File: src/rtl/mem_stage.sv
// ============================================================================
// Module      : mem_stage
// Description : Pipeline memory stage - data-cache access, miss stall,
//               load alignment/extension and registered writeback result.
// Revision    : 1.0 - initial release
// ============================================================================
`default_nettype none

module mem_stage #(
    parameter int WORD_SIZE = 32,
    parameter int ROB_ID_W  = 7
) (
    input  logic                 clk,
    input  logic                 reset,
    input  logic [1:0]           instruction_type,
    input  logic [WORD_SIZE-1:0] pc,
    input  logic [2:0]           funct3,
    input  logic [WORD_SIZE-1:0] aluResult,
    input  logic [WORD_SIZE-1:0] s2,
    input  logic [ROB_ID_W-1:0]  rob_id,
    input  logic                 valid,
    output logic                 stall,
    output logic                 dc_req,
    output logic                 dc_we,
    output logic [WORD_SIZE-1:0] dc_addr,
    output logic [WORD_SIZE-1:0] dc_wdata,
    output logic [3:0]           dc_be,
    input  logic [WORD_SIZE-1:0] dc_rdata,
    input  logic                 dc_ack,
    output logic                 wb_valid,
    output logic [ROB_ID_W-1:0]  wb_rob_id,
    output logic [WORD_SIZE-1:0] wb_pc,
    output logic [WORD_SIZE-1:0] wb_result,
    output logic                 wb_exc,
    output logic [31:0]          stall_cycles
);

    typedef enum logic [0:0] {
        ST_IDLE = 1'b0,
        ST_WAIT = 1'b1
    } state_t;

    state_t                 state_q, state_d;
    logic                   wb_valid_q, wb_valid_d;
    logic [ROB_ID_W-1:0]    wb_rob_id_q, wb_rob_id_d;
    logic [WORD_SIZE-1:0]   wb_pc_q, wb_pc_d;
    logic [WORD_SIZE-1:0]   wb_result_q, wb_result_d;
    logic                   wb_exc_q, wb_exc_d;
    logic [31:0]            stall_cnt_q, stall_cnt_d;

    logic                   w_mem_op;
    logic                   w_is_store;
    logic                   w_mis_addr;
    logic                   w_misaligned;
    logic                   w_req;
    logic                   w_stall;
    logic                   w_complete;
    logic [1:0]             w_off;
    logic [WORD_SIZE-1:0]   w_byte_sh;
    logic [WORD_SIZE-1:0]   w_half_sh;
    logic [WORD_SIZE-1:0]   w_load_data;
    logic [WORD_SIZE-1:0]   w_wdata;
    logic [3:0]             w_be;

    always_comb begin
        w_off        = aluResult[1:0];
        w_is_store   = (instruction_type == 2'd2);
        w_mem_op     = valid && ((instruction_type == 2'd1) || w_is_store);

        case (funct3)
            3'd1, 3'd5: w_mis_addr = w_off[0];
            3'd2:       w_mis_addr = |w_off;
            default:    w_mis_addr = 1'b0;
        endcase

        w_misaligned = w_mem_op && w_mis_addr;
        w_req        = w_mem_op && !w_mis_addr;
        w_stall      = w_req && !dc_ack;
        w_complete   = valid && (!w_mem_op || w_misaligned || dc_ack);

        // Bring the addressed lane down to bit 0 before extension
        w_byte_sh = dc_rdata >> {w_off, 3'b000};
        w_half_sh = dc_rdata >> {w_off[1], 4'b0000};
        case (funct3)
            3'd0:    w_load_data = {{24{w_byte_sh[7]}}, w_byte_sh[7:0]};
            3'd1:    w_load_data = {{16{w_half_sh[15]}}, w_half_sh[15:0]};
            3'd4:    w_load_data = {24'd0, w_byte_sh[7:0]};
            3'd5:    w_load_data = {16'd0, w_half_sh[15:0]};
            default: w_load_data = dc_rdata;
        endcase

        case (funct3[1:0])
            2'd0: begin
                w_wdata = {4{s2[7:0]}};
                w_be    = 4'b0001 << w_off;
            end
            2'd1: begin
                w_wdata = {2{s2[15:0]}};
                w_be    = 4'b0011 << w_off;
            end
            default: begin
                w_wdata = s2;
                w_be    = 4'hF;
            end
        endcase
        if (!w_is_store) begin
            w_be = 4'h0;
        end
    end

    always_comb begin
        state_d = state_q;
        case (state_q)
            ST_IDLE: if (w_req && !dc_ack) state_d = ST_WAIT;
            ST_WAIT: if (!w_req || dc_ack) state_d = ST_IDLE;
            default: state_d = ST_IDLE;
        endcase

        wb_valid_d  = w_complete;
        wb_rob_id_d = wb_rob_id_q;
        wb_pc_d     = wb_pc_q;
        wb_result_d = wb_result_q;
        wb_exc_d    = wb_exc_q;
        if (w_complete) begin
            wb_rob_id_d = rob_id;
            wb_pc_d     = pc;
            wb_exc_d    = w_misaligned;
            if (w_misaligned || w_is_store) begin
                wb_result_d = '0;
            end else if (w_mem_op) begin
                wb_result_d = w_load_data;
            end else begin
                wb_result_d = aluResult;
            end
        end

        stall_cnt_d = stall_cnt_q;
        if (w_stall && (stall_cnt_q != 32'hFFFF_FFFF)) begin
            stall_cnt_d = stall_cnt_q + 32'd1;
        end
    end

    always_ff @(posedge clk or posedge reset) begin
        if (reset) begin
            state_q     <= ST_IDLE;
            wb_valid_q  <= 1'b0;
            wb_rob_id_q <= '0;
            wb_pc_q     <= '0;
            wb_result_q <= '0;
            wb_exc_q    <= 1'b0;
            stall_cnt_q <= '0;
        end else begin
            state_q     <= state_d;
            wb_valid_q  <= wb_valid_d;
            wb_rob_id_q <= wb_rob_id_d;
            wb_pc_q     <= wb_pc_d;
            wb_result_q <= wb_result_d;
            wb_exc_q    <= wb_exc_d;
            stall_cnt_q <= stall_cnt_d;
        end
    end

    assign stall        = w_stall;
    assign dc_req       = w_req;
    assign dc_we        = w_is_store;
    assign dc_addr      = {aluResult[WORD_SIZE-1:2], 2'b00};
    assign dc_wdata     = w_wdata;
    assign dc_be        = w_be;
    assign wb_valid     = wb_valid_q;
    assign wb_rob_id    = wb_rob_id_q;
    assign wb_pc        = wb_pc_q;
    assign wb_result    = wb_result_q;
    assign wb_exc       = wb_exc_q;
    assign stall_cycles = stall_cnt_q;

endmodule

`default_nettype wire

File: config.mk
export PLATFORM = ihp-sg13g2
export DESIGN_NAME = mem_stage
export DESIGN_NICKNAME = d
export VERILOG_FILES = /design/src/rtl/mem_stage.sv
export SDC_FILE = /design/constraint.sdc
export NUM_CORES = 1
export LEC_CHECK = 0
export BUFFER_PORTS_ARGS = -buffer_cell sg13g2_buf_2
export CORE_MARGIN = 24
export CORE_UTILIZATION = 35
export CTS_BUF_LIST = sg13g2_buf_16
export CTS_CLUSTER_DIAMETER = 100
export DETAILED_ROUTE_END_ITERATION = 10
export PLACE_DENSITY = 0.67
export SLEW_MARGIN = 20
export SYNTH_ARGS = -nofsm -noshare
export SYNTH_HDL_FRONTEND = slang
export SYNTH_SLANG_ARGS = --single-unit
File: constraint.sdc
create_clock -name clk -period 2.47 [get_ports clk]
set_clock_uncertainty 0.2 [all_clocks]
set_input_delay 0.494 -clock clk [delete_from_list [all_inputs] [get_ports clk]]
set_output_delay 0.494 -clock clk [all_outputs]
set_load 0.02 [all_outputs]
==> flow_summary.json, run 1 <==
{
  "status": "finished, violations left",
  "violations": "max-fanout violations",
  "drive_gt1_share_pct": 35.6,
  "critPathBufInv": 3,
  "wl_mm": 35.0,
  "wl_metal3_mm": 14.6,
  "dpl-instance-area_um2": 13800,
  "ys_seq_area_share_pct": 46.2,
  "cts_hold_buffers": 0,
  "htreeDepth": 4,
  "finalCritPeriodShare_pct": 90.6,
  "synth_warnings": 1,
  "worstSetupStartpoint": "instruction_type[1]",
  "area_delta_synth_final_pct": 31.4,
  "gp_congestion": 0.597,
  "wl_metal2_mm": 19.4,
  "placed_cells": 967,
  "post-route-drc-count": 0,
  "io_buffers": 317,
  "num_vias": 5931,
  "synthMuxAreaShare_pct": 9.96,
  "syn_area_per_cell_um2": 16.9,
  "r2r-start": "stall_cycles[1]",
  "cts_resized": 0,
  "gr-total-overflow": 0,
  "n_antenna_cell": 0,
  "synthTopCellsByArea": "dfrbpq_1, mux2_1, a21o_1",
  "grt_pass1_vias": 6313,
  "postSynthCellCount": 660,
  "clock_path_buffers": 2,
  "clock_latency_ns": 0.22,
  "cpPeakStageDelay_ns": 0.32,
  "gr-usage-all-layers_pct": 8.90,
  "synth_cell_type_count": 36,
  "drt_pass1_iterations": 5,
  "post-route-util_pct": 47.2,
  "cts.sinks": 105,
  "yosys.area_share.simple_pct": 14.1,
  "cts-root-buf": "buf_16",
  "postCtsSetupRepairBufs": 0,
  "antenna_found_initial": 0,
  "synth-compound-area-share_pct": 18.1,
  "timing_worst_setup_path_type": "in -> out",
  "ys.flop_type": "dfrbpq_1",
  "relSlewSlack_pct": 82.9,
  "start_util_pct": 35.9,
  "finalPower_mw": 5.01,
  "final_cell_area_um2": 14600,
  "ant_nets": 0,
  "whs_ns": 0.0885,
  "syn_area_um2": 11100,
  "cp-end-kind": "output pin",
  "drv_fanout": 1,
  "worst_pin_slew_ns": 0.429,
  "chipWidth_um": 226,
  "cp_common_cell": "buf_2",
  "fin_crit_ns": 2.24,
  "fin_ws_ns": 0.231,
  "cap_violations": 0,
  "holdCritPathClass": "reg -> reg",
  "drtIter0Drc": 332,
  "numCtsBuffers": 17,
  "critPathMaxFanout": 8,
  "final_nets": 1130,
  "wl_per_cell_um": 35.3,
  "crit_chain": "buf_2, xor2_1, nand2_2, or4_1, inv_1, buf_2",
  "preCtsSetupSlack_ns": 0.184,
  "synth_top_area_cell": "dfrbpq_1",
  "io-pin-count": 320,
  "cp.required_ns": 1.78,
  "drt-vias-per-instance": 5.98,
  "worst_setup_path_start_kind": "input port",
  "layout.cells.non_filler": 991,
  "cts_tree": "built",
  "clk_pin_slew_ns": 0.02,
  "ir_worst_vdd_mv": 5.30,
  "wl_metal4_mm": 1.00,
  "p_leak_nw": 1110,
  "core-area_um2": 31000,
  "synth_comb_area_leader": "compound AO/OA/AOI/OAI gates",
  "num_rows": 46,
  "worst_path_max_delay_cell": "or4_1",
  "grt_pass1_wl_mm": 50.0,
  "timing.fmax_mhz": 447,
  "rsz0062_at_grt": "no",
  "layout_commonest_cell": "buf_2",
  "power_density_nw_per_um2": 342,
  "die_height_um": 226,
  "grt_max_degree": 17,
  "cp_top_family": "buffers and inverters",
  "tap_cells": 0,
  "synth_xor_area_share_pct": 3.26,
  "finalSetupViolations": 0,
  "dp_hpwl_mm": 30.0,
  "synth.top_cell.area_share_pct": 46.2,
  "die-area_um2": 51200,
  "ys_ff_latch": 105,
  "layout_common_cells": "buf_2, dfrbpq_1, buf_1",
  "hold_viol": 0,
  "maxSlewViolCount": 0,
  "setup_tns_ns": 0,
  "arrival_ns": 1.54,
  "hold_start": "stall_cycles[21]"
}
-- worst register-to-register path: cells and delay by family, from the launching register on --
kind,cells,stage delay (ns)
AND/OR/NAND/NOR,4,0.98
buffers and inverters,1,0.20
XOR/XNOR,1,0.10
flip-flops,1,0.23
-- synth_stat cells, types with 2 or more instances --
cell type  instances
dfrbpq_1         105
nor3_1            18
nand2_1           40
a221oi_1          14
buf_4              5
and4_1             3
a22oi_1           27
a21oi_1           55
or4_1              2
nor2_1            17
nor4_1            13
mux2_1            59
buf_1             69
o21ai_1           48
nor4_2             3
a21o_1            46
xor2_1            13
nand4_1           13
or2_1              2
buf_2              9
nand3_1           15
and2_1             9
or3_1              3
inv_1             19
xnor2_1           12
nor2b_1           19
buf_8              6
nand2b_1           7
nand2_2            2
-- final timing paths --
check                                   end  slack [ns]  cells after the start
max                                   stall        0.23                      6
min                        stall_cycles[21]        0.09                      1
max reg2reg                 stall_cycles[6]        0.63                      6
min reg2reg                stall_cycles[21]        0.09                      1
max in group asynchronous      wb_rob_id[2]        1.15                      5
min in group asynchronous         wb_pc[23]        0.33                      2
-- flip-flops by register name, summed over array words and instances, names as in the netlist --
| register | count |
|---|---|
| stall_cycles | 32 |
| wb_pc | 32 |
| wb_result | 32 |
| wb_rob_id | 7 |
| wb_exc | 1 |
| wb_valid | 1 |
-- where the power goes --
group	total (mW)	internal [mW]	switching, mW
clock	1.50	1.00	0.493
sequential	2.63	2.54	0.0887
combinational	0.883	0.376	0.507
-- logic make-up (layout without fill, tap and decap cells) --
group / Yosys count / in the layout
DFF: 105 / 105
buffers and inverters: 110 / 440
muxes: 60 / 60
AOI/OAI and AO/OA: 190 / 190
other: 1 / 2
xor gates and xnor gates: 25 / 25
and+or+nand+nor: 169 / 169
-- area by class of cell --
type                       instances  area [µm²]
inverter                          21         123
fill                            1857       16300
clock buffer                      17         771
timing repair buffer             395        3470
tie                                2        14.5
clock inverter                     7        38.1
multi-input combinational        444        5060
sequential                       105        5140
-- metal layers --
metal   vias up  part of all wire (%)  GRT usage, %
Metal5        -                 0.034             0
Metal1     3068                     -             -
Metal2     2742                    56          22.7
Metal3      119                    42          13.5
Metal4        2                   2.9         0.453
No activity file was read; power rests on OpenSTA's default activity.
==> run 2, diff against run 1 <==
--- a/config.mk
+++ b/config.mk
@@ -11,7 +11,7 @@
 export CTS_BUF_LIST = sg13g2_buf_16
 export CTS_CLUSTER_DIAMETER = 100
 export DETAILED_ROUTE_END_ITERATION = 10
-export PLACE_DENSITY = 0.67
+export PLACE_DENSITY = 0.65
 export SLEW_MARGIN = 20
 export SYNTH_ARGS = -nofsm -noshare
 export SYNTH_HDL_FRONTEND = slang
==> constraint.sdc (replaced) <==
create_clock -name clk -period 2.1 [get_ports clk]
set_clock_uncertainty 0.2 [all_clocks]
set_input_delay 0.42 -clock clk [delete_from_list [all_inputs] [get_ports clk]]
set_output_delay 0.42 -clock clk [all_outputs]
set_load 0.02 [all_outputs]
==> flow_summary.json, run 2 (synthesis results as in run 1) <==
{
  "status": "finished, violations left",
  "violations": "max-fanout violations",
  "clk_pin_slew_ns": 0.03,
  "wl_per_cell_um": 34.3,
  "timing_worst_setup_path_type": "in -> out",
  "critPathMaxFanout": 5,
  "final_nets": 1153,
  "cts-root-buf": "buf_16",
  "area_delta_synth_final_pct": 32.8,
  "drt-vias-per-instance": 6.04,
  "hold_viol": 0,
  "cts.sinks": 105,
  "finalSetupViolations": 0,
  "reg2reg_depth": 6,
  "layout_common_cells": "buf_2, dfrbpq_1, buf_1",
  "cp.required_ns": 1.48,
  "setup_tns_ns": 0,
  "power_density_nw_per_um2": 400,
  "holdCritPathClass": "reg -> reg",
  "cts_hold_buffers": 0,
  "num_vias": 6122,
  "numCtsBuffers": 17,
  "cts_resized": 0,
  "hold_start": "stall_cycles[21]",
  "gr-total-overflow": 0,
  "cpPeakStageDelay_ns": 0.28,
  "wl_metal3_mm": 14.9,
  "io-pin-count": 320,
  "antenna_found_initial": 0,
  "cts_tree": "built",
  "maxSlewViolCount": 0,
  "clock_latency_ns": 0.22,
  "r2r-start": "stall_cycles[17]",
  "finalPower_mw": 5.91,
  "worst_path_max_delay_cell": "or4_1",
  "p_int_mw": 4.61,
  "worst_pin_slew_ns": 0.375,
  "core-area_um2": 31000,
  "tap_cells": 0,
  "power_frac_comb_pct": 17.7,
  "dp_hpwl_mm": 29.8,
  "wl_metal4_um": 700,
  "drtIter0Drc": 357,
  "n_antenna_cell": 0,
  "seq_area_um2": 5140,
  "swShare_pct": 22.0,
  "ant_nets": 0,
  "p_switching_mw": 1.30,
  "arrival_ns": 1.34,
  "filler_cell_count": 1877,
  "rsz0062_at_grt": "no",
  "htreeDepth": 4,
  "wl_metal2_mm": 19.1,
  "post-route-drc-count": 0,
  "die_height_um": 226,
  "die-area_um2": 51200,
  "fin_crit_ns": 1.96,
  "drt_pass1_iterations": 4,
  "p_seq_share_pct": 52.3,
  "drive_gt1_share_pct": 34.3,
  "cp-end-kind": "output pin",
  "crit_chain": "buf_2, xor2_1, nand2_2, or4_1, inv_1, buf_2",
  "grt_pass1_wl_mm": 49.4,
  "worst_setup_path_start_kind": "input port",
  "num_rows": 46,
  "gr-usage-all-layers_pct": 8.81,
  "clockPowerShare_pct": 30.0,
  "ir_worst_vdd_mv": 4.37,
  "start_util_pct": 35.9,
  "multi_input_area_um2": 5060,
  "clock_path_buffers": 2,
  "layout_commonest_cell": "buf_2",
  "cp_common_cell": "buf_2",
  "relSlewSlack_pct": 85.0,
  "grt_pass1_vias": 6359,
  "holdPathEnd": "stall_cycles[21]",
  "io_buffers": 317,
  "wl_mm": 34.7,
  "whs_path_depth": 1,
  "timing.fmax_mhz": 510,
  "p_leak_nw": 1100,
  "grt_max_degree": 17,
  "gp_congestion": 0.598,
  "cap_violations": 0,
  "drv_fanout": 1,
  "ff2ff_setup_slack_ns": 0.41,
  "r2r-end": "stall_cycles[6]",
  "postCtsSetupRepairBufs": 0,
  "finalCritPeriodShare_pct": 93.5,
  "chipWidth_um": 226
}
## run 2: worst max-delay path, delay by kind of cell
kind | cells | cell delay (ns)
and+or+nand+nor | 2 | 0.39
buffers and inverters | 3 | 0.33
xor gates and xnor gates | 1 | 0.20
## run 2: cell type report
type	instances	area share, %
clock buffer	17	5.22
clock inverter	7	0.258
inverter	21	0.835
multi-input combinational	444	34.2
sequential	105	34.8
tie	2	0.0982
timing repair buffer	418	24.6
## run 2: power groups by stage
stage | combinational, mW | sequential, mW | clock (mW)
2_1_floorplan | 0.432 | 3.23 | 0
4_1_cts | 1.05 | 3.09 | 1.80
5_1_grt | 1.12 | 3.11 | 1.87
6_report | 1.05 | 3.09 | 1.77
3_5_place_dp | 1.05 | 3.11 | 0
3_3_place_gp | 1.04 | 3.11 | 0
## run 2: worst max-delay path by stage
stage	slack, ns	end	cells past startpoint	startpoint
floorplan	0.17	dc_wdata[24]	6	funct3[0]
global placement	0.11	wb_pc[26]	9	funct3[1]
detailed placement	0.02	wb_pc[26]	9	funct3[1]
CTS	0.13	stall	6	instruction_type[1]
global route	0.03	stall	6	instruction_type[1]
finish	0.14	stall	6	instruction_type[1]
## run 2: per-layer routing
layer	up-vias	part of all wire (%)	GRT usage [%]
Metal2	2872	55	22.4
Metal5	-	0	0
Metal3	133	43	13.8
Metal1	3117	-	-
Metal4	0	2.0	0
## run 2: per-stage QoR
step | hold WS, ns | instances | cell area [µm²] | setup WS [ns] | util, %
floorplan | 0.125 | 661 | 11100 | 0.168 | -
global placement | 0.0821 | 990 | 14000 | 0.114 | 45.1
detailed placement | 0.0870 | 990 | 14000 | 0.0237 | 45.1
CTS | 0.0956 | 1014 | 14800 | 0.127 | 47.7
global route | 0.109 | 1014 | 14800 | 0.0269 | 47.7
finish | 0.0939 | 1014 | 14800 | 0.137 | 47.7
==> run 3, diff against run 2 <==
--- a/config.mk
+++ b/config.mk
@@ -11,7 +11,7 @@
 export CTS_BUF_LIST = sg13g2_buf_16
 export CTS_CLUSTER_DIAMETER = 100
 export DETAILED_ROUTE_END_ITERATION = 10
-export PLACE_DENSITY = 0.65
+export PLACE_DENSITY_LB_ADDON = 0.15
 export SLEW_MARGIN = 20
 export SYNTH_ARGS = -nofsm -noshare
 export SYNTH_HDL_FRONTEND = slang
==> flow_summary.json, run 3 (synthesis results as in run 1) <==
{
  "relSlewSlack_pct": 86.1,
  "start_util_pct": 35.9,
  "wl_per_cell_um": 34.2,
  "p_switching_mw": 1.29,
  "hold_start": "wb_result[5]",
  "postCtsSetupRepairBufs": 0,
  "dp_hpwl_mm": 29.5,
  "io-pin-count": 320,
  "die_height_um": 226,
  "cts-root-buf": "buf_16",
  "r2r-start": "stall_cycles[1]",
  "status": "finished, violations left",
  "cpPeakStageDelay_ns": 0.26,
  "p_seq_share_pct": 52.4,
  "grt_max_degree": 17,
  "area_delta_synth_final_pct": 32.6,
  "maxSlewViolCount": 0,
  "tap_cells": 0,
  "gr-usage-all-layers_pct": 8.75,
  "layout_commonest_cell": "buf_2",
  "drv_fanout": 1,
  "critPathMaxFanout": 8,
  "power_frac_comb_pct": 17.6,
  "worst_pin_slew_ns": 0.349,
  "cts_resized": 0,
  "drive_gt1_share_pct": 34.9,
  "setup_tns_ns": 0,
  "cts.sinks": 105,
  "num_rows": 46,
  "critPathBufInv": 3,
  "gr-total-overflow": 0,
  "cp-end-kind": "output pin",
  "holdCritPathClass": "reg -> reg",
  "crit_chain": "buf_2, xor2_1, nand2_2, or4_1, inv_1, buf_2",
  "placed_cells": 985,
  "timing.fmax_mhz": 520,
  "ir_worst_vdd_mv": 4.24,
  "finalSetupViolations": 0,
  "fin_ws_ns": 0.178,
  "chipWidth_um": 226,
  "finalPower_mw": 5.90,
  "die-area_um2": 51200,
  "cap_violations": 0,
  "drt-vias-per-instance": 5.98,
  "drtIter0Drc": 388,
  "layout.cells.non_filler": 1009,
  "cp_top_family": "buffers and inverters",
  "grt_pass1_wl_mm": 49.3,
  "final_nets": 1148,
  "worst_setup_path_start_kind": "input port",
  "clock_latency_ns": 0.23,
  "clock_path_buffers": 2,
  "timing_worst_setup_path_type": "in -> out",
  "whs_path_depth": 2,
  "clk_pin_slew_ns": 0.03,
  "clockPowerShare_pct": 30.0,
  "preCtsSetupSlack_ns": 0.0944,
  "power_density_nw_per_um2": 400,
  "p_int_mw": 4.61,
  "reg2reg_depth": 6,
  "worstSetupStartpoint": "instruction_type[0]",
  "swShare_pct": 21.9,
  "grt_pass1_vias": 6360,
  "gp_congestion": 0.601,
  "cts_hold_buffers": 0,
  "core-area_um2": 31000,
  "cp_common_cell": "buf_2",
  "cp.required_ns": 1.48,
  "finalCritPeriodShare_pct": 91.5,
  "crit_cells": 6,
  "layout_common_cells": "buf_2, dfrbpq_1, buf_1",
  "io_buffers": 317,
  "numCtsBuffers": 17,
  "rsz0062_at_grt": "no",
  "n_antenna_cell": 0,
  "post-route-drc-count": 0,
  "antenna_found_initial": 0,
  "hold_viol": 0,
  "arrival_ns": 1.30,
  "num_vias": 6031,
  "worst_path_max_delay_cell": "or4_1",
  "htreeDepth": 4,
  "post-route-util_pct": 47.6,
  "violations": "max-fanout violations",
  "p_leak_nw": 1110,
  "cts_tree": "built",
  "ant_nets": 0,
  "wl_mm": 34.5,
  "fin_crit_ns": 1.92,
  "drt_pass1_iterations": 4
}
## run 3: path summary, 6_finish.rpt
check	to	slack (ns)
max	stall	0.18
min	wb_result[5]	0.09
max reg2reg	stall_cycles[1]	0.37
min reg2reg	wb_result[5]	0.09
max in group asynchronous	wb_pc[21]	0.92
min in group asynchronous	wb_pc[1]	0.27
## run 3: metrics by stage
stage               hold slack, ns  area, µm²
global route                 0.108      14800
CTS                         0.0877      14800
global placement            0.0806      13900
floorplan                    0.125      11100
detailed placement          0.0791      13900
finish                      0.0894      14800
## run 3: cell type report
class / instances / area, µm²
clock buffer: 17 / 771
clock inverter: 7 / 38.1
fill: 1867 / 16200
inverter: 21 / 123
multi-input combinational: 444 / 5060
sequential: 105 / 5140
tie: 2 / 14.5
timing repair buffer: 413 / 3600
## run 3: worst min-delay path: stages (launching register included)
cell	delay (ns)
dfrbpq_1	0.18
o21ai_1	0.04
o21ai_1	0.04
## run 3: routing by layer
layer	wire length (µm)	share of wire, %	vias up	track usage, %
Metal5	0	0	-	0
Metal4	725	2.1	0	0
Metal3	15900	46	97	14.6
Metal2	17800	52	2834	21.0
Metal1	-	-	3100	-
## run 3: power groups by stage
| stage | Sequential (mW) | Clock [mW] | Combinational [mW] |
|---|---|---|---|
| after floorplan | 3.23 | 0 | 0.432 |
| after global placement | 3.11 | 0 | 1.05 |
| after detailed placement | 3.12 | 0 | 1.05 |
| after CTS | 3.10 | 1.80 | 1.05 |
| after global routing | 3.12 | 1.87 | 1.12 |
| final | 3.09 | 1.77 | 1.04 |
